**src/rtl/if_fetch_queue.sv**
```systemverilog
// Instruction-fetch stage with a decoupled prefetch FIFO in front of ID.
// Fetches are credit-limited so every in-flight response always has a free slot.
module if_fetch_queue #(
  parameter int                    DATA_WIDTH  = 16,
  parameter int                    ADDR_WIDTH  = 8,
  parameter int                    QUEUE_DEPTH = 4,
  parameter logic [ADDR_WIDTH-1:0] RESET_PC    = '0
) (
  input  logic                               clk,
  input  logic                               rst,
  input  logic                               start,
  input  logic                               stop,
  input  logic                               branch_i,
  input  logic [ADDR_WIDTH-1:0]              branch_addr_i,
  input  logic                               jump_i,
  input  logic [ADDR_WIDTH-1:0]              jump_addr_i,
  output logic                               im_req_o,
  output logic [ADDR_WIDTH-1:0]              im_addr_o,
  input  logic                               im_rvalid_i,
  input  logic [DATA_WIDTH-1:0]              im_rdata_i,
  output logic                               inst_valid_o,
  output logic [DATA_WIDTH-1:0]              inst_o,
  output logic [ADDR_WIDTH-1:0]              inst_pc_o,
  output logic [ADDR_WIDTH-1:0]              inst_pc_plus1_o,
  input  logic                               id_ready_i,
  output logic [$clog2(QUEUE_DEPTH+1)-1:0]   queue_count_o,
  output logic                               processor_status_o
);

  localparam int CW  = $clog2(QUEUE_DEPTH + 1);
  localparam int SW  = CW + 1;
  localparam int PW  = $clog2(QUEUE_DEPTH);
  // Back-to-back redirects can stack several windows of stale responses.
  localparam int DCW = $clog2(4 * QUEUE_DEPTH + 1);

  logic                  status_q, status_d;
  logic [ADDR_WIDTH-1:0] fetch_pc_q, fetch_pc_d;
  logic [ADDR_WIDTH-1:0] resp_pc_q, resp_pc_d;
  logic [CW-1:0]         count_q, count_d;
  logic [CW-1:0]         outst_q, outst_d;
  logic [DCW-1:0]        discard_q, discard_d;
  logic [PW-1:0]         rd_ptr_q, rd_ptr_d;
  logic [PW-1:0]         wr_ptr_q, wr_ptr_d;

  logic [DATA_WIDTH-1:0] data_mem [QUEUE_DEPTH];
  logic [ADDR_WIDTH-1:0] pc_mem   [QUEUE_DEPTH];

  logic                  redirect;
  logic [ADDR_WIDTH-1:0] target;
  logic [SW-1:0]         credit_sum;
  logic                  issue;
  logic                  resp_live;
  logic                  resp_drop;
  logic                  push;
  logic                  pop;
  logic                  head_valid;

  assign redirect   = branch_i | jump_i;
  assign target     = branch_i ? branch_addr_i : jump_addr_i;
  assign credit_sum = SW'(count_q) + SW'(outst_q);
  assign issue      = status_q & ~redirect & (credit_sum < SW'(QUEUE_DEPTH));
  assign resp_live  = im_rvalid_i & (discard_q == '0);
  assign resp_drop  = im_rvalid_i & (discard_q != '0);
  assign push       = resp_live & ~redirect;
  assign head_valid = (count_q != '0);
  assign pop        = head_valid & id_ready_i & ~redirect;

  // NOTE: every next-state signal takes its hold value first, so no path leaves it unassigned (no latch).
  always_comb begin
    status_d   = status_q;
    fetch_pc_d = fetch_pc_q;
    resp_pc_d  = resp_pc_q;
    count_d    = count_q;
    outst_d    = outst_q;
    discard_d  = discard_q;
    rd_ptr_d   = rd_ptr_q;
    wr_ptr_d   = wr_ptr_q;

    if (stop)       status_d = 1'b0;
    else if (start) status_d = 1'b1;

    if (redirect) begin
      // Everything still in flight becomes stale; the response landing now is one of them.
      fetch_pc_d = target;
      resp_pc_d  = target;
      count_d    = '0;
      rd_ptr_d   = '0;
      wr_ptr_d   = '0;
      outst_d    = '0;
      discard_d  = discard_q + DCW'(outst_q) - DCW'(im_rvalid_i);
    end else begin
      if (issue) fetch_pc_d = fetch_pc_q + ADDR_WIDTH'(1);
      outst_d   = outst_q + CW'(issue) - CW'(resp_live);
      discard_d = discard_q - DCW'(resp_drop);
      if (push) begin
        wr_ptr_d  = wr_ptr_q + PW'(1);
        resp_pc_d = resp_pc_q + ADDR_WIDTH'(1);
      end
      if (pop) rd_ptr_d = rd_ptr_q + PW'(1);
      count_d = count_q + CW'(push) - CW'(pop);
    end
  end

  // NOTE: state registers use non-blocking assignments so all of them update from the same pre-edge values.
  always_ff @(posedge clk) begin
    if (rst) begin
      status_q   <= 1'b0;
      fetch_pc_q <= RESET_PC;
      resp_pc_q  <= RESET_PC;
      count_q    <= '0;
      outst_q    <= '0;
      discard_q  <= '0;
      rd_ptr_q   <= '0;
      wr_ptr_q   <= '0;
    end else begin
      status_q   <= status_d;
      fetch_pc_q <= fetch_pc_d;
      resp_pc_q  <= resp_pc_d;
      count_q    <= count_d;
      outst_q    <= outst_d;
      discard_q  <= discard_d;
      rd_ptr_q   <= rd_ptr_d;
      wr_ptr_q   <= wr_ptr_d;
    end
  end

  // NOTE: queue storage is deliberately not reset; count_q alone decides which entries are meaningful.
  always_ff @(posedge clk) begin
    if (push) begin
      data_mem[wr_ptr_q] <= im_rdata_i;
      pc_mem[wr_ptr_q]   <= resp_pc_q;
    end
  end

  assign im_req_o           = issue;
  assign im_addr_o          = fetch_pc_q;
  assign inst_valid_o       = head_valid;
  // Head fields are forced to zero while empty so unwritten storage never leaks out.
  assign inst_o             = head_valid ? data_mem[rd_ptr_q] : '0;
  assign inst_pc_o          = head_valid ? pc_mem[rd_ptr_q] : '0;
  assign inst_pc_plus1_o    = head_valid ? pc_mem[rd_ptr_q] + ADDR_WIDTH'(1) : '0;
  assign queue_count_o      = count_q;
  assign processor_status_o = status_q;

endmodule

```
**config.mk**
```make
export PLATFORM = asap7
export DESIGN_NAME = if_fetch_queue
export DESIGN_NICKNAME = d
export VERILOG_FILES = /design/src/rtl/if_fetch_queue.sv
export SDC_FILE = /design/constraint.sdc
export NUM_CORES = 1
export LEC_CHECK = 0
export BUFFER_PORTS_ARGS = -buffer_cell BUFx2_ASAP7_75t_R
export CORE_ASPECT_RATIO = 0.75
export CORE_MARGIN = 1
export CORE_UTILIZATION = 45
export CORNER = TC
export DETAILED_ROUTE_END_ITERATION = 10
export MAX_ROUTING_LAYER = M5
export PLACE_DENSITY = 0.7
export SETUP_SLACK_MARGIN = 15.0
export SYNTH_ARGS = -nofsm -noshare
export SYNTH_HDL_FRONTEND = slang
export SYNTH_SLANG_ARGS = --single-unit
```
**constraint.sdc**
```tcl
# times in ps, capacitances in fF
create_clock -name clk -period 540 [get_ports clk]
set_clock_uncertainty 20 [all_clocks]
set_input_delay 108 -clock clk [delete_from_list [all_inputs] [get_ports clk]]
set_output_delay 108 -clock clk [all_outputs]
set_load 1 [all_outputs]
```
== After elaboration in Yosys (flattened, before gate mapping) ==
Memories as Yosys holds them, arrays and structs flattened. A register that Yosys moved wholly into a read port is not among the register bits.
Index checks and enable logic that the tools add are counted.

* Register bits after elaboration: 32
* Memory bits (writable): 96
* Output and inout bits: 46
* Word-level logic and storage cells: 55
* Memories kept: 2

* Add/subtract/negate cells: 13
* Order comparisons: 1
* Multiplexer cells: 15
* Bitwise gates (word level): 9
* Reductions and logical operators: 7

{| class="wikitable"
|+ Memory list
! name !! depth !! width !! rd ports !! clocked after Yosys merged registers in !! wr ports !! RTL line !! RTL
|-
| data_mem || 4 || 16 || 1 || 1 || 1 || 45 || <nowiki>logic [DATA_WIDTH-1:0] data_mem [QUEUE_DEPTH];</nowiki>
|-
| pc_mem || 4 || 8 || 1 || 1 || 1 || 46 || <nowiki>logic [ADDR_WIDTH-1:0] pc_mem [QUEUE_DEPTH];</nowiki>
|}

{| class="wikitable"
|+ Operators by type and width
! cell !! count
|-
| $mux 8 || 7
|-
| $add 8x1->8 const B || 3
|-
| $mux 16 || 1
|-
| $sub 5x1->5 || 2
|-
| $mux 2 || 4
|-
| $and 1x1->1 || 7
|-
| $add 3x1->3 || 2
|-
| $sub 3x1->3 || 2
|-
| $add 5x3->5 || 1
|-
| $logic_not 5->1 || 1
|-
| $mux 5 || 1
|-
| $reduce_bool 5->1 || 1
|-
| $add 2x1->2 const B || 2
|-
| $add 3x3->4 || 1
|-
| $lt 4x3->1 const B || 1
|-
| $reduce_bool 2->1 || 2
|-
| $reduce_or 2->1 || 2
|-
| $reduce_bool 3->1 || 1
|-
| $mux 1 || 2
|-
| $not 1->1 || 1
|-
| $or 1x1->1 || 1
|}

== Depth between registers and ports, before layout ==
Gate-level depths: netlist (run 1).

* Word-level depth: 6
* Depth in mapped cells: 10
* Depth with buffers taken out: 9

== Worst setup path before layout (run 1) ==
No wires, ideal clock.

* Path type: input port to flip-flop
* Start point: input jump_i
* End point: register count_q[2] (netlist: queue_count_o[2])
* Setup time: 17.1 ps
* Arrival time: 374.9 ps
* Slack: 128.0 ps
* Stages on the path: 9
* Path buffers: 3
* Cells stage by stage: BUFx2 -> OR2x2 -> BUFx2 -> BUFx2 -> NOR3x1 -> FAx1 -> XNOR2x2 -> XNOR2x2 -> AND2x2

* Cells in the longest elaborated chain, start to end: 5
* Elaborated cells on any way between the ends: 7
* Classes of those cells: add/sub: 2; bitwise: 4; reduce/logical: 1

{| class="wikitable"
|+ RTL lines
! item !! RTL line !! RTL
|-
| from (decl) || 15 || <nowiki>input logic jump_i,</nowiki>
|-
| $or 1x1->1 * || 58 || <nowiki>assign redirect = branch_i | jump_i;</nowiki>
|-
| $not 1->1 || 64, 66 ||
|-
| $and 1x1->1 || 64 || <nowiki>assign push = resp_live & ~redirect;</nowiki>
|-
| $add 3x1->3 || 100 || <nowiki>count_d = count_q + CW'(push) - CW'(pop);</nowiki>
|-
| $sub 3x1->3 || 100 ||
|-
| to (signal assigned) || 119 || <nowiki>count_q <= count_d;</nowiki>
|-
| to (decl) || 39 || <nowiki>logic [CW-1:0] count_q, count_d;</nowiki>
|}

Mark *: on every way between the ends. The rest lies on a longest branch, timed or not.
A chain may end at the register's enable or synchronous reset.

== Worst setup path after layout (run 1) ==
* Start point: register count_q[1] (netlist: queue_count_o[1])
* End point: output inst_pc_plus1_o[3]

* Cells in the longest elaborated chain, start to end: 2

{| class="wikitable"
|+ RTL lines
! item !! RTL line !! RTL
|-
| $reduce_bool 3->1 || 65 || <nowiki>assign head_valid = (count_q != '0);</nowiki>
|-
| $mux 8 || 141 || <nowiki>assign inst_pc_plus1_o = head_valid ? pc_mem[rd_ptr_q] + ADDR_WIDTH'(1) : '0;</nowiki>
|-
| to (decl) || 24 || <nowiki>output logic [ADDR_WIDTH-1:0] inst_pc_plus1_o,</nowiki>
|}

Every way passes these cells.

==> flow_summary_export.csv, run 1 <==
group,metric,value,unit
status,status,"finished, final reports clean",
cts,clockRootBuffer,"BUFx4",
cells_and_area,layout_common_cells,"128 x DFFHQNx1, 91 x AND2x2, 85 x BUFx2",
critical_path,arrival,380,ps
sta,fin_crit,507.8,ps
pwr,p_leak,111.3,nW
cts,h-tree-depth,4,
routing,first_pass_iters,4,
sta,worst_hold_slack,28.12,ps
critical_path,path_buf_inv,3,
yosys,yosysUniqueCellTypes,49,
routing,detail_route.wl_per_cell,2.028,um
floorplan,fp.dieH,15.12,um
critical_path,cp-end-kind,"output pin",
yosys,avgSynthCellArea,0.1326,um^2
placed_design,port_buffers,85,
routing,highest_layer,"M5",
floorplan,coreArea,226.0,um^2
cells_and_area,fillers,1113,
yosys,yosysTopAreaCell,"DFFHQNx1",
cells_and_area,syn2layout_area_growth,10.96,%
cts,cts.sinks,130,
global_routing,grt_max_degree,49,
sta,setup_viol,0,
routing,vias,6805,
placed_design,gp_congestion,0.5764,
sta,tns,0,ps
cells_and_area,ff_latch_area,37.94,um^2
cts,clk_pin_slew,18,ps
cts,clock_path_buffers,2,
floorplan,io_pins,86,
yosys,synthTopCellsByArea,"DFFHQNx1 37%, AND2x2 7.7%, AO21x1 5.4%, NAND2x1 5.1%, OA211x2 4.7%",
yosys,synth_seq_cells,130,
routing,post_drt_via_cell_ratio,7.133,
routing,drtAntennaViolNets,0,
critical_path,cpPeakStageDelay,75,ps
global_routing,grt_pass1_vias,6124,
cells_and_area,multi_input_area,57.12,um^2
run,maxCapViolCount,0,
yosys,synth_warnings,1,
sta,finalCritPeriodShare,94.04,%
cells_and_area,final_common_cell,"DFFHQNx1",
cts,insertion_delay,86,ps
global_routing,overflow,0,
routing,wl_m4,136,um
critical_path,reg2reg_slack,109,ps
yosys,synth_ff_type,"DFFHQNx1",
pwr,ir_drop,0.002715,V
yosys,synth_top_area_share,36.69,%
yosys,syn_nets,823,
routing,wl_m2,899,um
yosys,yosysSeqAreaShare,36.69,%
critical_path,critPathSlowestCell,"DFFHQNx1",
critical_path,cp_max_fo,19,
sta,rsz0062_at_grt,"false",
floorplan,fp.dieArea,294.9,um^2
critical_path,crit_path_start_kind,"flip-flop",
critical_path,critical_path.cell_chain,"AND3x1 -> INVx2 -> BUFx6f -> OA211x2 -> BUFx2",
placed_design,dpl.hpwl,1313,um
pwr,powerDensity,8521,nW/um^2
yosys,syn-cell-area,103.3,um^2
sta,clock.fmax,1969,MHz
global_routing,grt_pass1_wl,3079,um
routing,m3WireLength,836,um
cells_and_area,drive_gt1_share,44.64,%
floorplan,std_cell_rows,48,
yosys,synthCells,779,
routing,drc_errors,0,
cts,cts_tree,"built",
floorplan,start_util,45.71,%
sta,hold_viol,0,
cells_and_area,nets,889,
routing,wirelength,1935,um
cells_and_area,antennaDiodeCount,0,
sta,tightest_slew,128.3,ps
critical_path,path_delay_family,"buffers and inverters",
sta,slew_violations,0,
cts,cts_buffers,17,
global_routing,track_usage,10.53,%
routing,drt_iter0_drc,142,
worst_hold_path,hold_path.class,"in -> reg",
yosys,synthArstFlopShare,0,%
sta,slew-limit-headroom,59.90,%
floorplan,die_w,19.50,um
critical_path,cp.required,412,ps
critical_path,crit_type,"reg -> out",
cells in the mapped netlist, types with 6 or more instances:
| cell | n |
|---|---|
| DFFHQNx1 | 130 |
| OR2x2 | 9 |
| AND3x1 | 8 |
| INVx1 | 70 |
| AOI211x1 | 11 |
| AND4x1 | 6 |
| BUFx3 | 12 |
| BUFx2 | 23 |
| AOI21x1 | 30 |
| OA211x2 | 42 |
| NAND2x1 | 60 |
| AO21x2 | 18 |
| OA21x2 | 38 |
| AND2x2 | 91 |
| NOR2x1 | 42 |
| OAI21x1 | 11 |
| AO211x2 | 14 |
| BUFx6f | 12 |
| AO21x1 | 64 |
| XNOR2x2 | 15 |
| OR3x1 | 12 |
area by class of cell:
cell class / instances / share of cell area (%)
multi-input cells: 526 / 49.82
inverters: 72 / 2.798
repair buffers: 98 / 6.600
well taps: 96 / 2.442
clock inverters: 11 / 1.272
clock buffers: 21 / 3.980
flip-flops and latches: 130 / 33.09
report_power, final:
group	internal, W	switching [W]	total [W]
Combinational	0.000153	0.000107	0.000260
Clock	0.000188	0.000130	0.000318
Sequential	0.000361	0.0000380	0.000399
Total	0.000703	0.000274	0.000977
final timing paths:
kind                    startpoint                  to  depth (start not counted)
setup / recovery  queue_count_o[1]  inst_pc_plus1_o[3]                          5
hold / removal       im_rdata_i[0]      data_mem[1][0]                          2
setup reg to reg  queue_count_o[1]    queue_count_o[2]                          9
hold reg to reg       pc_mem[1][6]        pc_mem[1][6]                          1
repair_timing:
| item | in CTS | in global routing |
|---|---|---|
| hold buffers | 0 | 0 |
| resized for setup | 1 | 0 |
| setup buffers | 3 | 0 |
| setup endpoints to repair | 2 | 0 |
flip-flops by register name (all words and copies together) (netlist names), named ones only:
name,cells
data_mem,64
discard_q,5
im_addr_o,8
outst_q,3
pc_mem,32
processor_status_o,1
queue_count_o,3
rd_ptr_q,2
resp_pc_q,8
wr_ptr_q,2
stage by stage:
stage	total power [W]	util [%]	std cells	cell area [um^2]	setup WS [ps]
6_report	0.0009770	50.72	954	114.7	32.17
5_1_grt	0.001006	50.72	954	114.7	15.32
4_1_cts	0.0009801	50.72	954	114.7	33.42
3_5_place_dp	0.0006675	47.94	919	108.4	99.13
3_3_place_gp	0.0006668	47.94	919	108.4	102.0
2_1_floorplan	0.0006438	-	779	103.3	128.0
kinds of logic (layout without fill, tap and decap cells):
family,after synthesis,after routing,synth area share [%]
AND/OR/NAND/NOR,251,251,22.36
flip-flops,130,130,36.69
XOR/XNOR,20,20,3.104
adder cells (fa/ha/maj),5,5,0.9172
AO/OA/AOI/OAI,250,250,28.90
buffers and inverters,123,202,8.029
routing by layer:
layer  global-route usage [%]  up-vias
M7                          -        -
M6                          -        0
M5                      2.210        0
M4                      2.473       76
M3                      14.18      296
M2                      20.77     3667
M1                          -     2766
No activity file was read; power rests on OpenSTA's default activity.
==> run 2, diff against run 1 <==
--- a/config.mk
+++ b/config.mk
@@ -5,6 +5,7 @@
 export SDC_FILE = /design/constraint.sdc
 export NUM_CORES = 1
 export LEC_CHECK = 0
+export ABC_AREA = 1
 export BUFFER_PORTS_ARGS = -buffer_cell BUFx2_ASAP7_75t_R
 export CORE_ASPECT_RATIO = 0.75
 export CORE_MARGIN = 1
==> run 2 against run 1 <==
  * Die area fell by 1.1%
  * Total power fell by 9.0%
  * Setup slack improved by 3.2 ps
  * Critical path depth rose by 4
  * Critical endpoint is now inst_pc_plus1_o[5]
  * Highest routed layer unchanged
==> flow_summary_export.csv, run 2 <==
group,metric,value,unit
status,status,"finished, final reports clean",
global_routing,track_usage,10.99,%
floorplan,std_cell_rows,47,
yosys,yosysSeqAreaShare,37.16,%
floorplan,die_w,19.38,um
critical_path,timing.rr.start,"discard_q[1]",
floorplan,io_pins,86,
floorplan,fp.dieArea,291.5,um^2
routing,m3WireLength,842,um
cells_and_area,final_common_cell,"AO21x1",
pwr,powerDensity,7917,nW/um^2
cells_and_area,max_flop_register,"data_mem",
routing,drc_errors,0,
placed_design,dpl.hpwl,1365,um
placed_design,gp_congestion,0.5850,
floorplan,fp.dieH,15.04,um
cts,h-tree-depth,4,
worst_hold_path,hold_path.class,"in -> reg",
cts,cts.sinks,130,
sta,slew_violations,0,
pwr,ir_drop,0.002767,V
routing,highest_layer,"M5",
yosys,synthTopCellsByArea,"DFFHQNx1 37%, AO21x1 13%, OAI21x1 11%, NAND2x1 6.2%, AOI21x1 4.7%",
sta,clock.fmax,1982,MHz
routing,first_pass_iters,4,
routing,post_drt_via_cell_ratio,7.052,
cells_and_area,antennaDiodeCount,0,
cts,cts_tree,"built",
sta,tightest_slew,153.6,ps
critical_path,reg2regPathDepth,8,
routing,drtAntennaViolNets,0,
critical_path,reg2reg_to,"data_mem[2][3]",
global_routing,overflow,0,
critical_path,cp_max_fo,24,
placed_design,dp_cells,948,
cts,clk_pin_slew,14,ps
run,maxCapViolCount,0,
yosys,yosysTopAreaCell,"DFFHQNx1",
yosys,avgSynthCellArea,0.1259,um^2
yosys,yosysMostFrequentCell,"AO21x1",
sta,slew-limit-headroom,52.01,%
routing,detail_route.wl_per_cell,2.041,um
sta,worst_hold_slack,29.32,ps
yosys,synthCells,810,
cells_and_area,largest_reg_flops,64,
floorplan,coreArea,220.0,um^2
global_routing,grt_pass1_wl,3190,um
floorplan,start_util,46.37,%
critical_path,cp.required,412,ps
worst_hold_path,hp-start,"im_rdata_i[2]",
cts,clock_path_buffers,2,
cells_and_area,syn2layout_area_growth,10.12,%
critical_path,reg2reg_slack,159,ps
cells_and_area,layout_common_cells,"148 x AO21x1, 129 x DFFHQNx1, 97 x OAI21x1",
yosys,synth_warnings,1,
sta,tns,0,ps
cts,postCtsHoldBufs,0,
cts,insertion_delay,83,ps
pwr,p_leak,104.8,nW
placed_design,port_buffers,85,
sta,finalCritPeriodShare,93.44,%
sta,setup_viol,0,
yosys,syn_nets,854,
global_routing,grt_max_degree,44,
cells_and_area,drive_gt1_share,25.51,%
worst_hold_path,min_path_cells,2,
sta,rsz0062_at_grt,"false",
sta,fin_crit,504.6,ps
critical_path,cp-end-kind,"output pin",
routing,wl_m2,935,um
sta,hold_viol,0,
critical_path,crit_path_start_kind,"flip-flop",
critical_path,arrival,377,ps
cts,clockRootBuffer,"BUFx4",
yosys,yosys-top-cells-count,"148 x AO21x1, 130 x DFFHQNx1, 97 x OAI21x1, 93 x INVx1, 72 x NAND2x1",
routing,wl_m4,176,um
cells_and_area,largestRegisters,"data_mem x64, pc_mem x32",
critical_path,crit_type,"reg -> out",
cells_and_area,layout.cells.non_filler,980,
routing,wirelength,2000,um
routing,vias,6911,
global_routing,grt_pass1_vias,6369,
routing,drt_iter0_drc,189,
yosys,synth_seq_cells,130,
cts,cts_buffers,17,
yosys,synthArstFlopShare,0,%
yosys,syn-cell-area,102.0,um^2
worst_hold_path,holdPathEnd,"data_mem[1][2]",
yosys,yosysUniqueCellTypes,36,
cells_and_area,nets,920,
yosys,synth_ff_type,"DFFHQNx1",
yosys,synth_top_area_share,37.16,%
-- run 2: cell count changes after synthesis, moves of 18 or more --
cell	delta
INVx1	+23
OAI21x1	+86
OA211x2	-37
AND2x2	-78
AO21x2	-18
AO21x1	+84
-- run 2: timing repair --
item                       4_1_cts  5_1_grt
gates cloned                     0        2
resized for setup                3       12
setup buffers                    0        1
setup endpoints to repair        5        5
-- run 2: metal layers --
layer | global-route usage [%] | up-vias
M5 | 2.074 | 0
M4 | 3.105 | 50
M6 | - | 0
M1 | - | 2791
M2 | 21.87 | 3751
M7 | - | -
M3 | 14.40 | 319
-- run 2: power breakdown --
group / switching (W) / total, W / internal [W]
combinational: 0.000117 / 0.000234 / 0.000116
sequential: 0.0000281 / 0.000379 / 0.000350
clock: 0.000110 / 0.000277 / 0.000167
total: 0.000256 / 0.000889 / 0.000634
-- run 2: cell families (layout without fill, tap and decap cells) --
kind of cell	Yosys count	in the layout	synth area share (%)
adders and majority gates	6	6	1.058
AOI/OAI and AO/OA	340	340	34.42
xor gates and xnor gates	16	16	2.516
buffers and inverters	153	229	9.505
DFF	130	130	37.16
and+or+nand+nor	165	165	15.34
-- run 2: per-stage QoR --
| step | total power [W] | instance area [um^2] | utilization (%) | setup slack, ps |
|---|---|---|---|---|
| floorplan | 0.0005980 | 102.0 | - | 162.7 |
| global placement | 0.0006184 | 107.1 | 48.68 | 82.69 |
| detailed placement | 0.0006201 | 107.1 | 48.68 | 80.49 |
| CTS | 0.0008916 | 111.8 | 50.84 | 15.43 |
| global route | 0.0009148 | 112.3 | 51.06 | 15.80 |
| finish | 0.0008893 | 112.3 | 51.06 | 35.40 |
-- run 2: critical path, stage by stage (launching register included) --
cell	delay, ps
DFFHQNx1	66
INVx4	33
AO21x1	33
AOI21x1	14
NOR2x1	28
INVx1	26
NOR3x1	28
NAND2x1	21
AOI21x1	12
BUFx2	24
-- run 2: worst max path at each step --
stage / startpoint / end / slack (ps) / depth (start not counted)
2_1_floorplan: flip-flop / inst_pc_plus1_o[6] / 163 / 10
3_3_place_gp: branch_i / data_mem[1][3] / 83 / 8
3_5_place_dp: branch_i / data_mem[1][3] / 80 / 8
4_1_cts: flip-flop / inst_pc_plus1_o[5] / 15 / 10
5_1_grt: flip-flop / inst_pc_plus1_o[5] / 16 / 10
6_report: flip-flop / inst_pc_plus1_o[5] / 35 / 9
-- run 2: layout make-up --
type | instances | area (um^2)
Timing Repair Buffer | 102 | 8.077
Multi-Input combinational cell | 527 | 54.40
Tap cell | 94 | 2.741
Fill cell | 1139 | 107.6
Sequential cell | 130 | 37.92
Timing Repair inverter | 1 | 0.05832
Inverter | 97 | 4.403
Clock inverter | 3 | 0.2187
Clock buffer | 26 | 4.505
==> run 3, diff against run 2 <==
--- a/config.mk
+++ b/config.mk
@@ -11,6 +11,7 @@
 export CORE_MARGIN = 1
 export CORE_UTILIZATION = 45
 export CORNER = TC
+export CTS_BUF_LIST = BUFx2_ASAP7_75t_R BUFx4_ASAP7_75t_R BUFx8_ASAP7_75t_R
 export DETAILED_ROUTE_END_ITERATION = 10
 export MAX_ROUTING_LAYER = M5
 export PLACE_DENSITY = 0.7
==> run 3 against run 2 <==
  * Clock power decreased by 12%
  * First-iteration DRC count decreased by 22%
  * Die area unchanged
  * Design area decreased by 0.69%
  * Register-to-register slack improved by 3 ps
  * Critical path depth unchanged
  * Via count decreased by 0.61%
  * Routed wire length decreased by 2.2%
  * Sequential power about the same
  * Combinational power about the same
  * Count of clock-buffer cells in the layout decreased by 2
==> flow_summary_export.csv, run 3 (same netlist as run 2, synthesis figures left out) <==
group,metric,value,unit
status,status,"finished, final reports clean",
pwr,p_leak,102.9,nW
global_routing,grt_max_degree,44,
critical_path,critPathSlowestCell,"DFFHQNx1",
cts,cts_tree,"built",
critical_path,cp_max_fo,20,
sta,slew_violations,0,
cells_and_area,syn2layout_area_growth,9.363,%
routing,wirelength,1957,um
cells_and_area,nets,917,
global_routing,overflow,0,
cells_and_area,largest_reg_flops,64,
worst_hold_path,hold_path.class,"in -> reg",
cells_and_area,largestRegisters,"data_mem x64, pc_mem x32",
critical_path,cp-end-kind,"output pin",
cells_and_area,final_common_cell,"AO21x1",
cts,postCtsHoldBufs,0,
global_routing,track_usage,10.95,%
critical_path,cpPeakStageDelay,67,ps
critical_path,cp.required,412,ps
routing,drc_errors,0,
placed_design,gp_congestion,0.5850,
sta,rsz0062_at_grt,"false",
run,maxCapViolCount,0,
placed_design,port_buffers,85,
routing,drt_iter0_drc,147,
cts,cts_buffers,17,
sta,tightest_slew,151.7,ps
pwr,ir_drop,0.001955,V
routing,first_pass_iters,4,
sta,clock.fmax,1993,MHz
floorplan,start_util,46.37,%
critical_path,crit_path_start_kind,"flip-flop",
routing,detail_route.wl_per_cell,2.003,um
critical_path,crit_type,"reg -> out",
floorplan,fp.dieH,15.04,um
pwr,powerDensity,7666,nW/um^2
floorplan,fp.dieArea,291.5,um^2
sta,slew-limit-headroom,52.60,%
global_routing,grt_pass1_wl,3177,um
cells_and_area,layout_common_cells,"148 x AO21x1, 130 x DFFHQNx1, 97 x OAI21x1",
cells_and_area,max_flop_register,"data_mem",
cells_and_area,fillers,1137,
pwr,total_power,0.0008551,W
routing,drtAntennaViolNets,0,
floorplan,coreArea,220.0,um^2
cts,clk_pin_slew,15,ps
critical_path,path_delay_family,"buffers and inverters",
cts,h-tree-depth,4,
sta,setup_viol,0,
routing,vias,6869,
sta,fin_crit,501.8,ps
floorplan,io_pins,86,
critical_path,path_common_cell,"INVx1",
cells_and_area,antennaDiodeCount,0,
cts,clockRootBuffer,"BUFx4",
floorplan,std_cell_rows,47,
cts,insertion_delay,78,ps
placed_design,dpl.hpwl,1365,um
sta,tns,0,ps
cts,postCtsSetupBuffers,0,
floorplan,die_w,19.38,um
critical_path,critical_path.cell_chain,"INVx1 -> OR3x1 -> BUFx3 -> INVx1 -> BUFx4 -> NOR2x1 -> OAI21x1 -> NAND2x1 -> BUFx2",
global_routing,grt_pass1_vias,6390,
routing,post_drt_via_cell_ratio,7.031,
sta,finalCritPeriodShare,92.93,%
critical_path,path_buf_inv,5,
sta,hold_viol,0,
critical_path,arrival,374,ps
cts,clock_path_buffers,2,
sta,worst_hold_slack,34.28,ps
cts,cts.sinks,130,
cells_and_area,drive_gt1_share,25.14,%
## run 3: cell count changes in the layout (fill, tap and decap cells not counted)
cell,change
DFFHQNx1,+1
DFFHQNx2,-1
BUFx6f,-1
INVx2,+1
BUFx10,-18
BUFx4f,-5
BUFx8,+21
BUFx3,-1
## run 3: routing by layer
metal	wire length, um	global-route usage [%]	vias up
M3	815	14.24	339
M7	0	-	-
M4	180	2.986	54
M6	0	-	0
M1	-	-	2785
M5	49	2.286	0
M2	912	21.83	3691
## run 3: stage by stage
step	setup WS (ps)	std cells	area (um^2)	utilization, %
after floorplan	162.7	810	102.0	-
after global placement	82.69	948	107.1	48.68
after detailed placement	80.49	948	107.1	48.68
after CTS	16.13	977	111.4	50.63
after global routing	15.96	977	111.6	50.71
final	38.16	977	111.6	50.71
## run 3: final cells by class
class | count | area (um^2) | share of cell area [%]
Clock buffer | 24 | 3.922 | 3.516
Clock inverter | 5 | 0.3353 | 0.3006
Inverter | 97 | 4.403 | 3.947
Multi-Input combinational cell | 527 | 54.40 | 48.76
Sequential cell | 130 | 37.91 | 33.98
Tap cell | 94 | 2.741 | 2.457
Timing Repair Buffer | 100 | 7.844 | 7.032
## run 3: what timing repair did
action	CTS	global route
endpoints found under the setup margin	4	5
hold endpoints to repair	0	0
resized for setup	2	9
## run 3: final timing paths
check,startpoint,to,slack [ps],cells past startpoint
worst max-delay path,queue_count_o[1],inst_pc_plus1_o[7],38,9
worst min-delay path,im_rdata_i[9],data_mem[1][9],34,2
worst max register to register,discard_q[1],pc_mem[2][6],163,8
worst min register to register,im_addr_o[2],im_addr_o[2],40,1
## run 3: power by group
part | total (W) | switching [W] | internal [W]
logic | 0.000233 | 0.000117 | 0.000116
registers | 0.000378 | 0.0000281 | 0.000350
clock network | 0.000244 | 0.000104 | 0.000140
